--- config.mk ---
export PLATFORM = ihp-sg13g2
export DESIGN_NAME = br_param
export DESIGN_NICKNAME = d
export VERILOG_FILES = /design/src/rtl/br_param.sv
export SDC_FILE = /design/constraint.sdc
export NUM_CORES = 1
export LEC_CHECK = 0
export ABC_AREA = 1
export BUFFER_PORTS_ARGS = -buffer_cell sg13g2_buf_2
export CAP_MARGIN = 20
export CORE_MARGIN = 24
export CORE_UTILIZATION = 50
export DETAILED_ROUTE_END_ITERATION = 12
export GPL_ROUTABILITY_DRIVEN = 0
export PLACE_DENSITY_LB_ADDON = 0.08
export SLEW_MARGIN = 20
export SYNTH_ARGS = -nofsm -noshare
export SYNTH_HDL_FRONTEND = slang
export SYNTH_SLANG_ARGS = --single-unit
--- constraint.sdc ---
create_clock -name clk -period 3.35 [get_ports clk]
set_clock_uncertainty 0.05 [all_clocks]
set_input_delay 0.67 -clock clk [delete_from_list [all_inputs] [get_ports clk]]
set_output_delay 0.67 -clock clk [all_outputs]
set_load 0.02 [all_outputs]
--- src/rtl/br_param.sv ---
// br_param: parametrised register bank with a sequenced clear, write range protection and an optional zero entry.
// Define BR_BYPASS_EN to forward same-cycle write data onto matching read ports.
module br_param #(
  parameter int ANCHO   = 32,
  parameter int PROF    = 16,
  parameter int AW      = 5,
  parameter int CERO_R0 = 1
) (
  input  logic             clk,
  input  logic             rst,
  input  logic [AW-1:0]    RA1,
  input  logic [AW-1:0]    RA2,
  input  logic [AW-1:0]    WA,
  input  logic             WE,
  input  logic [ANCHO-1:0] DW,
  output logic [ANCHO-1:0] DR1,
  output logic [ANCHO-1:0] DR2,
  output logic             LISTO,
  output logic             ERR
);

  localparam int IW = (PROF > 1) ? $clog2(PROF) : 1;
  localparam logic [AW:0]   PROF_W = (AW+1)'(PROF);
  localparam logic [AW-1:0] LAST   = AW'(PROF - 1);

  typedef enum logic {CLEAR, READY} state_t;

  state_t           state, stateNext;
  logic [AW-1:0]    cnt, cntNext;
  logic             errNext;
  logic             wrEn;
  logic [IW-1:0]    wrAddr;
  logic [ANCHO-1:0] wrData;
  logic             waInRange, waLegal;
  logic [ANCHO-1:0] mem [PROF];

  function automatic logic inRange(input logic [AW-1:0] a);
    return {1'b0, a} < PROF_W;
  endfunction

  // An address is a real storage target only if it exists and is not the hardwired zero entry.
  function automatic logic usable(input logic [AW-1:0] a);
    return inRange(a) && !((CERO_R0 != 0) && (a == '0));
  endfunction

  assign waInRange = inRange(WA);
  assign waLegal   = usable(WA);
  assign LISTO     = (state == READY);

  always_ff @(posedge clk) begin
    if (rst) begin
      state <= CLEAR;
      cnt   <= '0;
      ERR   <= 1'b0;
    end else begin
      state <= stateNext;
      cnt   <= cntNext;
      ERR   <= errNext;
    end
  end

  // The clear sequencer and the external write port share one array write path.
  always_comb begin
    stateNext = state;
    cntNext   = cnt;
    errNext   = ERR;
    wrEn      = 1'b0;
    wrAddr    = WA[IW-1:0];
    wrData    = DW;
    case (state)
      CLEAR: begin
        wrEn    = 1'b1;
        wrAddr  = cnt[IW-1:0];
        wrData  = '0;
        cntNext = cnt + 1'b1;
        if (cnt == LAST) stateNext = READY;
      end
      READY: begin
        if (WE) begin
          if (!waInRange) errNext = 1'b1;
          else if (waLegal) wrEn = 1'b1;
        end
      end
      default: stateNext = CLEAR;
    endcase
  end

  always_ff @(posedge clk) begin
    if (!rst && wrEn) mem[wrAddr] <= wrData;
  end

  // Reads are held at zero until the clear sequence has finished.
  always_comb begin
    DR1 = '0;
    DR2 = '0;
    if (state == READY) begin
      if (usable(RA1)) DR1 = mem[RA1[IW-1:0]];
      if (usable(RA2)) DR2 = mem[RA2[IW-1:0]];
`ifdef BR_BYPASS_EN
      if (WE && waLegal && (RA1 == WA)) DR1 = DW;
      if (WE && waLegal && (RA2 == WA)) DR2 = DW;
`endif
    end
  end

endmodule

==> results of run 1 <==
[cells in the final DEF (no fill, tap or decap), types with 5 or more instances in the layout]
cell	count
buf_16	97
buf_2	170
nor2b_1	62
tiehi	519
nand3_1	426
inv_1	373
buf_1	453
nor2_1	587
dfrbpq_1	519
nand2_2	327
inv_2	36
nand2_1	1443
buf_4	16
buf_8	9
a21oi_1	323
nand2b_1	5
o21ai_1	261
nor2_2	33
[report_power, final]
group | switching [mW] | internal, mW | total [mW]
logic | 0.626 | 0.231 | 0.858
clock network | 2.08 | 4.20 | 6.28
registers | 0.0235 | 8.47 | 8.49
total | 2.73 | 12.9 | 15.6
[tightest hold or removal path, stage by stage (launching register included)]
cell and delay, ns:
dfrbpq_1 0.18, nand2_2 0.04, nand2_2 0.03
[flip-flops by register name, summed over array words and instances, names as in the netlist]
register,count
mem,512
LISTO,1
ERR,1
cnt,5
[stage by stage]
stage,utilization,area [um^2]
detailed placement,0.534,65400
global route,0.570,69800
CTS,0.570,69800
finish,0.570,69800
global placement,0.534,65400
floorplan,-,66000
[layer usage]
| layer | global-route usage | vias up |
|---|---|---|
| Metal5 | 0.00110 | - |
| Metal4 | 0.00410 | 46 |
| Metal3 | 0.217 | 1108 |
| Metal2 | 0.301 | 14700 |
| Metal1 | - | 16500 |
[area by class of cell]
type / count / area share
clock inverter: 1 / 0.0000780
sequential: 519 / 0.364
inverter: 409 / 0.0332
timing repair buffer: 648 / 0.0755
multi-input combinational: 3481 / 0.410
clock buffer: 97 / 0.0630
antenna: 4 / 0.000312
tie: 519 / 0.0539
[final timing paths]
kind                                           start              endpoint  slack (ns)  cells past startpoint
worst max register to register      LISTO$_SDFF_PP0_  mem[10][0]$_DFFE_PP_        0.74                     13
worst max-delay path                          RA2[0]               DR2[10]        0.31                     13
worst min register to register  mem[2][19]$_DFFE_PP_  mem[2][19]$_DFFE_PP_        0.23                      2
worst min-delay path            mem[2][19]$_DFFE_PP_  mem[2][19]$_DFFE_PP_        0.23                      2
[cell families (layout without fill, tap and decap cells)]
family | after synthesis | after routing | synth area share
AO/OA/AOI/OAI | 588 | 588 | 0.0861
XOR/XNOR | 1 | 1 | 0.000233
buffers and inverters | 781 | 1155 | 0.131
flip-flops | 519 | 519 | 0.409
other | 1 | 523 | 0.000117
AND/OR/NAND/NOR | 2892 | 2892 | 0.373
==> impl_metrics.prom, run 1 <==
# TYPE chip_impl_metric gauge
chip_impl_info{name="standard_cell_with_the_maximum_stage_delay_on_the_critical_path",value="buf_1"} 1
chip_impl_metric{name="layout_min_cycle_time",unit="ns"} 3.04
chip_impl_info{name="post-synth-top-area-cell",value="dfrbpq_1"} 1
chip_impl_metric{name="synthesis.instances",unit=""} 4782
chip_impl_info{name="outcome",value="finished, violations left"} 1
chip_impl_metric{name="antenna_found_initial",unit=""} 0
chip_impl_metric{name="critPathRequiredTime",unit="ns"} 2.63
chip_impl_metric{name="cts.repair.resized",unit=""} 0
chip_impl_info{name="setup.worst_path.class",value="in2out"} 1
chip_impl_metric{name="dpl.hpwl",unit="mm"} 127
chip_impl_info{name="grt_setup_unrepaired",value="no"} 1
chip_impl_metric{name="fraction_of_layout_cells_with_a_size_suffix_above_1",unit=""} 0.123
chip_impl_metric{name="dr_total_vias",unit=""} 32300
chip_impl_metric{name="synth_top_area_share",unit=""} 0.409
chip_impl_info{name="synth_common_cells",value="nand2_1, nor2_1, dfrbpq_1, nand3_1, inv_1"} 1
chip_impl_metric{name="die-area",unit="um^2"} 161000
chip_impl_info{name="synth.most_common_cell",value="nand2_1"} 1
chip_impl_metric{name="timing.final.max_slew_violations",unit=""} 0
chip_impl_metric{name="instances_no_fill",unit=""} 5678
chip_impl_metric{name="cts.hold.buffers_added",unit=""} 0
chip_impl_metric{name="holdWs",unit="ns"} 0.234
chip_impl_metric{name="first_pass_iters",unit=""} 5
chip_impl_metric{name="first_pass_grt_wire_length",unit="mm"} 237
chip_impl_info{name="hold_path_class",value="reg2reg"} 1
chip_impl_metric{name="post_drt_antenna_nets",unit=""} 0
chip_impl_metric{name="place.port_buffers",unit=""} 115
chip_impl_metric{name="fillCellCount",unit=""} 7112
chip_impl_metric{name="worst_ir_drop_vdd",unit="V"} 0.00695
chip_impl_metric{name="post-place-ws",unit="ns"} 0.343
chip_impl_metric{name="route.metal4.wl",unit="mm"} 8.64
chip_impl_metric{name="postSynthRegisterBits",unit=""} 519
chip_impl_metric{name="well_tap_count",unit=""} 0
chip_impl_metric{name="avgViaCountPerCell",unit=""} 5.69
chip_impl_metric{name="slew_headroom",unit=""} 0.770
chip_impl_metric{name="pin_count_of_the_biggest_net_entering_global_routing",unit=""} 17
chip_impl_metric{name="cts.reportedPaths.clkPinSlew",unit="ns"} 0.02
chip_impl_metric{name="placed_cells",unit=""} 5576
chip_impl_info{name="worstSetupEndpointType",value="output pin"} 1
chip_impl_metric{name="report.power.total",unit="mW"} 15.6
chip_impl_metric{name="area_taken_by_multi_input_logic_gates",unit="um^2"} 28600
chip_impl_info{name="worstPathCellList",value="buf_2 > buf_1 > inv_2 > buf_2 > buf_1 > nor2b_1 > nand2_1 > nand2_1 > nand2_1 > nand2_1 > nand2_1 > a21oi_1 > buf_2"} 1
chip_impl_metric{name="post-route-period-util",unit=""} 0.907
chip_impl_metric{name="htree_num_levels",unit=""} 4
chip_impl_metric{name="initial_core_utilization",unit=""} 0.508
chip_impl_info{name="cts.root.buffer_cell",value="buf_16"} 1
chip_impl_metric{name="routedWlPerCell",unit="um"} 28.3
chip_impl_metric{name="actual_slew_at_the_worst_max_slew_pin",unit="ns"} 0.577
chip_impl_metric{name="timing.max_cap.violations",unit=""} 0
chip_impl_metric{name="timing.critical_path.arrival",unit="ns"} 2.32
chip_impl_info{name="synth_top_cells_by_area",value="dfrbpq_1, nand2_1, nor2_1, nand3_1, nand2_2"} 1
chip_impl_metric{name="wl_metal3",unit="mm"} 74.2
chip_impl_info{name="highest_layer",value="Metal5"} 1
chip_impl_metric{name="warnings_from_yosys",unit=""} 1
chip_impl_metric{name="num_rows",unit=""} 92
chip_impl_metric{name="cp_max_fo",unit=""} 7
chip_impl_info{name="critPathLaunchType",value="input port"} 1
chip_impl_metric{name="worst_skew_pair.late_latency",unit="ns"} 0.34
chip_impl_info{name="critical_path.top_delay_family",value="buffers and inverters"} 1
chip_impl_metric{name="io_pins",unit=""} 116
chip_impl_metric{name="drc",unit=""} 0
chip_impl_metric{name="floorplan.core_area",unit="um^2"} 123000
chip_impl_metric{name="final.setup.tns",unit="ns"} 0
chip_impl_metric{name="setup_ws",unit="ns"} 0.313
chip_impl_metric{name="ctsLongestPathBuffers",unit=""} 3
chip_impl_metric{name="layout.area.seq",unit="um^2"} 25400
chip_impl_metric{name="gr-total-overflow",unit=""} 0
chip_impl_metric{name="setup_viol",unit=""} 0
chip_impl_metric{name="design.final.nets",unit=""} 5710
chip_impl_metric{name="fp.dieH",unit="um"} 401
chip_impl_metric{name="die_w",unit="um"} 401
chip_impl_metric{name="pwr_density_cell",unit="nW/um^2"} 224
chip_impl_metric{name="final_hold_viol_count",unit=""} 0
chip_impl_info{name="ys.flop_type",value="dfrbpq_1"} 1
chip_impl_info{name="tritoncts_clock_tree",value="done"} 1
chip_impl_metric{name="area_growth_syn_to_layout",unit="%"} 12.2
chip_impl_metric{name="cts-buffers-inserted",unit=""} 82
chip_impl_metric{name="synth.yosys.seq_area_share",unit=""} 0.409
chip_impl_metric{name="grt_usage",unit=""} 0.129
chip_impl_info{name="crit_top_cell",value="nand2_1"} 1
chip_impl_metric{name="detail_route.wirelength.metal2",unit="mm"} 77.2
chip_impl_metric{name="critical_path.n_buffers_inverters",unit=""} 6
chip_impl_metric{name="netlist-cell-type-count",unit=""} 25
chip_impl_metric{name="first_iter_violations",unit=""} 1946
chip_impl_metric{name="fanout_violations",unit=""} 2
chip_impl_metric{name="synthesis.area_per_instance",unit="um^2"} 13.0
chip_impl_info{name="violations",value="max-fanout violations"} 1
chip_impl_metric{name="clock_sinks",unit=""} 519
chip_impl_metric{name="crit_path_max_incr_delay",unit="ns"} 0.21
chip_impl_metric{name="grt_pass1_vias",unit=""} 32000
chip_impl_metric{name="p_leak",unit="nW"} 3570
chip_impl_metric{name="postCtsSetupBuffers",unit=""} 0
chip_impl_metric{name="route.final.wire_length",unit="mm"} 161
chip_impl_metric{name="max_freq",unit="MHz"} 329
chip_impl_metric{name="syn_area",unit="um^2"} 62200
(Power assumes the default switching activity.)
==> run 2: changes to the inputs <==
--- a/config.mk
+++ b/config.mk
@@ -12,7 +12,7 @@
 export CORE_UTILIZATION = 50
 export DETAILED_ROUTE_END_ITERATION = 12
 export GPL_ROUTABILITY_DRIVEN = 0
-export PLACE_DENSITY_LB_ADDON = 0.08
+export PLACE_DENSITY = 0.68
 export SLEW_MARGIN = 20
 export SYNTH_ARGS = -nofsm -noshare
 export SYNTH_HDL_FRONTEND = slang
==> run 2 against run 1 <==
The flow still finishes with violations (max-fanout violations). Critical path type unchanged. Sequential power about the same. Global-route usage down 0.23 points. Routed wire length down 1.1%. Combinational power about the same. Core utilization down 0.14 points. Critical endpoint is now DR1[9]. Register-to-register slack better by 0.09 ns. Non-clock buffer count down 8. Sequential share of layout area up 0.088 points. Final area down 0.24%. Clock-buffer cell count unchanged. Worst setup slack worse by 0.072 ns. Largest power group unchanged.
==> impl_metrics.prom, run 2 (synthesized netlist as in run 1, its figures left out) <==
# TYPE chip_impl_metric gauge
chip_impl_metric{name="actual_slew_at_the_worst_max_slew_pin",unit="ns"} 0.497
chip_impl_metric{name="cts-buffers-inserted",unit=""} 82
chip_impl_metric{name="first_pass_iters",unit=""} 5
chip_impl_metric{name="drc",unit=""} 0
chip_impl_metric{name="first_iter_violations",unit=""} 2022
chip_impl_metric{name="area_growth_syn_to_layout",unit="%"} 11.9
chip_impl_metric{name="io_pins",unit=""} 116
chip_impl_metric{name="design.final.nets",unit=""} 5702
chip_impl_metric{name="avgViaCountPerCell",unit=""} 5.77
chip_impl_metric{name="final.setup.tns",unit="ns"} 0
chip_impl_metric{name="p_leak",unit="nW"} 3580
chip_impl_metric{name="antenna_found_initial",unit=""} 0
chip_impl_metric{name="num_rows",unit=""} 92
chip_impl_metric{name="detail_route.wirelength.metal2",unit="mm"} 74.2
chip_impl_metric{name="final_util",unit=""} 0.568
chip_impl_metric{name="fraction_of_layout_cells_with_a_size_suffix_above_1",unit=""} 0.120
chip_impl_metric{name="initial_core_utilization",unit=""} 0.508
chip_impl_metric{name="cts.hold.buffers_added",unit=""} 0
chip_impl_metric{name="fp.dieH",unit="um"} 401
chip_impl_metric{name="first_pass_grt_wire_length",unit="mm"} 234
chip_impl_metric{name="grt_pass1_vias",unit=""} 31700
chip_impl_info{name="top_register",value="mem"} 1
chip_impl_metric{name="worst_ir_drop_vdd",unit="V"} 0.0141
chip_impl_metric{name="well_tap_count",unit=""} 0
chip_impl_metric{name="crit_path_max_incr_delay",unit="ns"} 0.36
chip_impl_metric{name="cts.repair.resized",unit=""} 0
chip_impl_metric{name="htree_num_levels",unit=""} 4
chip_impl_metric{name="critical_path.n_buffers_inverters",unit=""} 6
chip_impl_info{name="setup.worst_path.class",value="in2out"} 1
chip_impl_metric{name="routedWlPerCell",unit="um"} 28.0
chip_impl_info{name="layout.cells.most_common_list",value="nand2_1, nor2_1, dfrbpq_1, tiehi, buf_1"} 1
chip_impl_info{name="highest_layer",value="Metal5"} 1
chip_impl_metric{name="max_freq",unit="MHz"} 322
chip_impl_metric{name="place.port_buffers",unit=""} 115
chip_impl_info{name="layout_commonest_cell",value="nand2_1"} 1
chip_impl_metric{name="route.final.wire_length",unit="mm"} 159
chip_impl_metric{name="final_hold_viol_count",unit=""} 0
chip_impl_info{name="largest_registers",value="mem x512, cnt x5"} 1
chip_impl_info{name="worstPathCellList",value="buf_2 > inv_1 > buf_2 > buf_2 > buf_1 > nand2_1 > a21oi_1 > nor2_1 > nand2_1 > nand2_1 > a21oi_1 > buf_2"} 1
chip_impl_info{name="hold_path_class",value="reg2reg"} 1
chip_impl_metric{name="die_w",unit="um"} 401
chip_impl_info{name="outcome",value="finished, violations left"} 1
chip_impl_metric{name="slew_headroom",unit=""} 0.802
chip_impl_metric{name="largest_reg_flops",unit=""} 512
chip_impl_metric{name="postCtsSetupBuffers",unit=""} 0
chip_impl_metric{name="setup_viol",unit=""} 0
chip_impl_metric{name="gr-total-overflow",unit=""} 0
chip_impl_metric{name="instances_no_fill",unit=""} 5666
chip_impl_metric{name="layout_min_cycle_time",unit="ns"} 3.11
chip_impl_info{name="tritoncts_clock_tree",value="done"} 1
chip_impl_metric{name="ctsLongestPathBuffers",unit=""} 3
chip_impl_metric{name="post_drt_antenna_nets",unit=""} 0
chip_impl_metric{name="cts.reportedPaths.clkPinSlew",unit="ns"} 0.02
chip_impl_metric{name="floorplan.core_area",unit="um^2"} 123000
chip_impl_metric{name="fanout_violations",unit=""} 1
chip_impl_metric{name="grt_usage",unit=""} 0.126
chip_impl_metric{name="critPathRequiredTime",unit="ns"} 2.63
chip_impl_metric{name="worst_skew_pair.late_latency",unit="ns"} 0.34
chip_impl_metric{name="post-route-period-util",unit=""} 0.928
chip_impl_metric{name="placed_cells",unit=""} 5568
chip_impl_metric{name="timing.critical_path.arrival",unit="ns"} 2.39
chip_impl_info{name="violations",value="max-fanout violations"} 1
chip_impl_metric{name="n_antenna_cell",unit=""} 0
chip_impl_metric{name="dr_total_vias",unit=""} 32700
chip_impl_info{name="crit_top_cell",value="buf_2"} 1
chip_impl_info{name="grt_setup_unrepaired",value="no"} 1
chip_impl_metric{name="die-area",unit="um^2"} 161000
chip_impl_metric{name="wl_metal3",unit="mm"} 75.2
chip_impl_info{name="cts.root.buffer_cell",value="buf_16"} 1
chip_impl_metric{name="pin_count_of_the_biggest_net_entering_global_routing",unit=""} 17
chip_impl_metric{name="dpl.hpwl",unit="mm"} 125
chip_impl_info{name="critical_path.top_delay_family",value="buffers and inverters"} 1
chip_impl_metric{name="cp_max_fo",unit=""} 8
chip_impl_metric{name="route.metal4.wl",unit="mm"} 9.12
chip_impl_metric{name="timing.max_cap.violations",unit=""} 0
chip_impl_metric{name="clock_sinks",unit=""} 519
chip_impl_info{name="standard_cell_with_the_maximum_stage_delay_on_the_critical_path",value="inv_1"} 1
chip_impl_info{name="worstSetupEndpointType",value="output pin"} 1
chip_impl_info{name="critPathLaunchType",value="input port"} 1
chip_impl_metric{name="pwr_density_cell",unit="nW/um^2"} 224
chip_impl_metric{name="timing.final.max_slew_violations",unit=""} 0
==> run 2: cell types whose count changed in the layout (fill, tap and decap cells not counted) <==
cell	before	now
antennanp	4	0
buf_1	453	461
buf_2	170	165
buf_4	16	5
==> run 2: path summary, 6_finish.rpt <==
kind	startpoint	endpoint	slack [ns]	depth (start not counted)
worst max-delay path	RA1[2]	DR1[9]	0.24	12
worst min register to register	mem[11][16]$_DFFE_PP_	mem[11][16]$_DFFE_PP_	0.23	2
worst max register to register	LISTO$_SDFF_PP0_	mem[5][6]$_DFFE_PP_	0.83	10
worst min-delay path	mem[11][16]$_DFFE_PP_	mem[11][16]$_DFFE_PP_	0.23	2
==> run 2: worst reg2reg max path: stages (launching register included) <==
cell      delay [ns]
dfrbpq_1        0.29
buf_1           0.23
buf_1           0.29
nor2_1          0.12
a21oi_2         0.12
inv_1           0.08
nor3_2          0.28
nand2_2         0.32
buf_1           0.28
buf_1           0.20
o21ai_1         0.13
==> run 2: per-layer routing <==
metal | global-route usage | vias up
Metal1 | - | 16500
Metal2 | 0.289 | 14900
Metal3 | 0.219 | 1313
Metal4 | 0.00428 | 44
Metal5 | 0 | -
==> run 2: layout make-up <==
| class | instances | area (um^2) |
|---|---|---|
| inverters | 409 | 2320 |
| clock inverters | 1 | 5.44 |
| multi-input cells | 3481 | 28600 |
| fillers | 7116 | 52900 |
| flip-flops and latches | 519 | 25400 |
| clock buffers | 97 | 4400 |
| repair buffers | 640 | 5130 |
| tie cells | 519 | 3770 |
==> run 2: report_power, final <==
group	switching, mW	internal (mW)
clock network	2.06	4.20
logic	0.627	0.229
registers	0.0241	8.47
==> run 2: metrics by stage <==
step                      setup WS [ns]  area, um^2  power, mW  hold slack (ns)
after floorplan                    1.18       66000       9.17            0.215
final                             0.241       69700       15.6            0.234
after detailed placement          0.284       65200       9.38            0.229
after global placement            0.304       65200       9.38            0.225
after CTS                         0.278       69700       15.6            0.236
after global routing              0.136       69700       15.9            0.244
==> run 3: changes to the inputs <==
--- a/config.mk
+++ b/config.mk
@@ -8,6 +8,7 @@
 export ABC_AREA = 1
 export BUFFER_PORTS_ARGS = -buffer_cell sg13g2_buf_2
 export CAP_MARGIN = 20
+export CORE_ASPECT_RATIO = 0.9
 export CORE_MARGIN = 24
 export CORE_UTILIZATION = 50
 export DETAILED_ROUTE_END_ITERATION = 12
==> run 3 against run 2 <==
The flow still finishes with violations (max-fanout violations). Worst setup slack improved by 0.085 ns. Clock-buffer cell count did not move. Critical path depth unchanged. Hold slack improved by 0.00062 ns. Clock power barely moved. Final area rose by 0.23%. Largest cell class unchanged. Largest power group unchanged.
==> impl_metrics.prom, run 3 (synthesized netlist as in run 1, its figures left out) <==
# TYPE chip_impl_metric gauge
chip_impl_info{name="outcome",value="finished, violations left"} 1
chip_impl_info{name="violations",value="max-fanout violations"} 1
chip_impl_metric{name="pwr_density_cell",unit="nW/um^2"} 224
chip_impl_metric{name="fillCellCount",unit=""} 7117
chip_impl_metric{name="critical_path.n_buffers_inverters",unit=""} 6
chip_impl_metric{name="holdWs",unit="ns"} 0.235
chip_impl_metric{name="clock_sinks",unit=""} 519
chip_impl_metric{name="post_drt_antenna_nets",unit=""} 0
chip_impl_metric{name="largest_reg_flops",unit=""} 512
chip_impl_metric{name="routedWlPerCell",unit="um"} 27.9
chip_impl_metric{name="cp_max_fo",unit=""} 8
chip_impl_metric{name="p_comb_frac",unit=""} 0.055
chip_impl_metric{name="slew_headroom",unit=""} 0.772
chip_impl_metric{name="post-route-period-util",unit=""} 0.902
chip_impl_metric{name="area_growth_syn_to_layout",unit="%"} 12.2
chip_impl_metric{name="die_w",unit="um"} 420
chip_impl_metric{name="die-area",unit="um^2"} 161000
chip_impl_metric{name="floorplan.core_area",unit="um^2"} 122000
chip_impl_metric{name="cts-buffers-inserted",unit=""} 82
chip_impl_info{name="tritoncts_clock_tree",value="done"} 1
chip_impl_metric{name="gr-total-overflow",unit=""} 0
chip_impl_info{name="worstPathCellList",value="buf_2 > buf_2 > buf_1 > buf_1 > buf_1 > nand3_1 > nand2_1 > nand2_1 > nand2_1 > nand2_1 > a21oi_1 > buf_2"} 1
chip_impl_metric{name="critPathRequiredTime",unit="ns"} 2.63
chip_impl_metric{name="pin_count_of_the_biggest_net_entering_global_routing",unit=""} 17
chip_impl_info{name="top_register",value="mem"} 1
chip_impl_metric{name="seq_power_share",unit=""} 0.544
chip_impl_metric{name="power.switching",unit="mW"} 2.71
chip_impl_metric{name="worst_skew_pair.late_latency",unit="ns"} 0.34
chip_impl_metric{name="cts.repair.resized",unit=""} 0
chip_impl_info{name="worstSetupEndpointType",value="output pin"} 1
chip_impl_metric{name="actual_slew_at_the_worst_max_slew_pin",unit="ns"} 0.571
chip_impl_info{name="hold_path_class",value="reg2reg"} 1
chip_impl_metric{name="first_pass_iters",unit=""} 5
chip_impl_metric{name="dpl.hpwl",unit="mm"} 127
chip_impl_info{name="crit_top_cell",value="nand2_1"} 1
chip_impl_metric{name="avgViaCountPerCell",unit=""} 5.76
chip_impl_metric{name="layout.area.seq",unit="um^2"} 25400
chip_impl_metric{name="design.final.nets",unit=""} 5726
chip_impl_metric{name="worst_ir_drop_vdd",unit="V"} 0.0144
chip_impl_metric{name="cts.reportedPaths.clkPinSlew",unit="ns"} 0.02
chip_impl_info{name="largest_registers",value="mem x512, cnt x5"} 1
chip_impl_metric{name="fp.dieH",unit="um"} 383
chip_impl_metric{name="postCtsSetupBuffers",unit=""} 0
chip_impl_metric{name="initial_core_utilization",unit=""} 0.509
chip_impl_metric{name="dr_total_vias",unit=""} 32800
chip_impl_metric{name="timing.final.max_slew_violations",unit=""} 0
chip_impl_metric{name="antenna_found_initial",unit=""} 0
chip_impl_metric{name="drc",unit=""} 0
chip_impl_metric{name="p_leak",unit="nW"} 3530
chip_impl_metric{name="area_taken_by_multi_input_logic_gates",unit="um^2"} 28600
chip_impl_info{name="critical_path.top_delay_family",value="buffers and inverters"} 1
chip_impl_metric{name="first_pass_grt_wire_length",unit="mm"} 234
chip_impl_info{name="cts.root.buffer_cell",value="buf_16"} 1
chip_impl_metric{name="final_hold_viol_count",unit=""} 0
chip_impl_info{name="standard_cell_with_the_maximum_stage_delay_on_the_critical_path",value="buf_1"} 1
chip_impl_info{name="grt_setup_unrepaired",value="no"} 1
chip_impl_metric{name="internal_power",unit="mW"} 12.9
chip_impl_metric{name="max_freq",unit="MHz"} 331
chip_impl_metric{name="final_util",unit=""} 0.571
chip_impl_metric{name="p_sw_frac",unit=""} 0.174
chip_impl_metric{name="io_pins",unit=""} 116
chip_impl_metric{name="setup_viol",unit=""} 0
chip_impl_info{name="layout_commonest_cell",value="nand2_1"} 1
chip_impl_metric{name="timing.max_cap.violations",unit=""} 0
chip_impl_metric{name="ctsLongestPathBuffers",unit=""} 3
chip_impl_metric{name="grt_pass1_vias",unit=""} 32200
chip_impl_metric{name="well_tap_count",unit=""} 0
chip_impl_metric{name="route.final.wire_length",unit="mm"} 159
chip_impl_metric{name="final.setup.tns",unit="ns"} 0
chip_impl_metric{name="power.clock.fraction",unit=""} 0.401
chip_impl_info{name="critPathLaunchType",value="input port"} 1
chip_impl_metric{name="n_antenna_cell",unit=""} 0
chip_impl_metric{name="fraction_of_layout_cells_with_a_size_suffix_above_1",unit=""} 0.118
chip_impl_metric{name="cts.hold.buffers_added",unit=""} 0
chip_impl_metric{name="num_rows",unit=""} 87
chip_impl_metric{name="first_iter_violations",unit=""} 2023
chip_impl_metric{name="htree_num_levels",unit=""} 4
chip_impl_info{name="setup.worst_path.class",value="in2out"} 1
chip_impl_metric{name="crit_path_max_incr_delay",unit="ns"} 0.25
chip_impl_info{name="layout.cells.most_common_list",value="nand2_1, nor2_1, dfrbpq_1, tiehi, buf_1"} 1
chip_impl_metric{name="layout_min_cycle_time",unit="ns"} 3.02
chip_impl_metric{name="grt_usage",unit=""} 0.125
chip_impl_metric{name="timing.critical_path.arrival",unit="ns"} 2.30
chip_impl_metric{name="fanout_violations",unit=""} 1
chip_impl_metric{name="place.port_buffers",unit=""} 115
## run 3: changes by cell type in the layout (fill, tap and decap cells not counted), sizes merged
| cell | previous run | this run |
|---|---|---|
| buf | 737 | 761 |
## run 3: cell type report
class                           count  area share
Multi-Input combinational cell   3481       0.410
Tie cell                          519      0.0540
Timing Repair Buffer              664      0.0757
Clock buffer                       97      0.0630
Sequential cell                   519       0.364
Clock inverter                      1   0.0000780
Inverter                          409      0.0332
## run 3: routing by layer
metal,track usage,up-vias,routed length [um]
Metal4,0.00627,47,9760
Metal3,0.217,1219,75300
Metal2,0.281,15000,72700
Metal1,-,16500,-
Metal5,0.00158,-,828
## run 3: worst paths after layout
check | start | to | slack [ns] | depth (start not counted)
worst max register to register | LISTO$_SDFF_PP0_ | mem[13][20]$_DFFE_PP_ | 0.52 | 11
worst max-delay path | RA1[0] | DR1[20] | 0.33 | 12
worst min-delay path | mem[5][15]$_DFFE_PP_ | mem[5][15]$_DFFE_PP_ | 0.24 | 2
worst min register to register | mem[5][15]$_DFFE_PP_ | mem[5][15]$_DFFE_PP_ | 0.24 | 2
## run 3: power by group through the flow
stage                     combinational [mW]  clock, mW  sequential (mW)
final                                  0.856       6.27             8.49
after global routing                   0.942       6.51             8.49
after CTS                              0.828       6.28             8.49
after detailed placement               0.823          0             8.56
after global placement                 0.816          0             8.56
after floorplan                        0.623          0             8.55
## run 3: stage by stage
stage	setup slack (ns)	instances	cell area, um^2	total power, mW
after floorplan	1.18	5300	66000	9.17
after global placement	0.368	5592	65400	9.37
after detailed placement	0.347	5592	65400	9.38
after CTS	0.341	5690	69800	15.6
after global routing	0.202	5690	69800	15.9
final	0.327	5690	69800	15.6
## run 3: worst min-delay path, stage by stage (launching register included)
cell and delay [ns]:
dfrbpq_1 0.17, nand2_1 0.04, o21ai_1 0.04
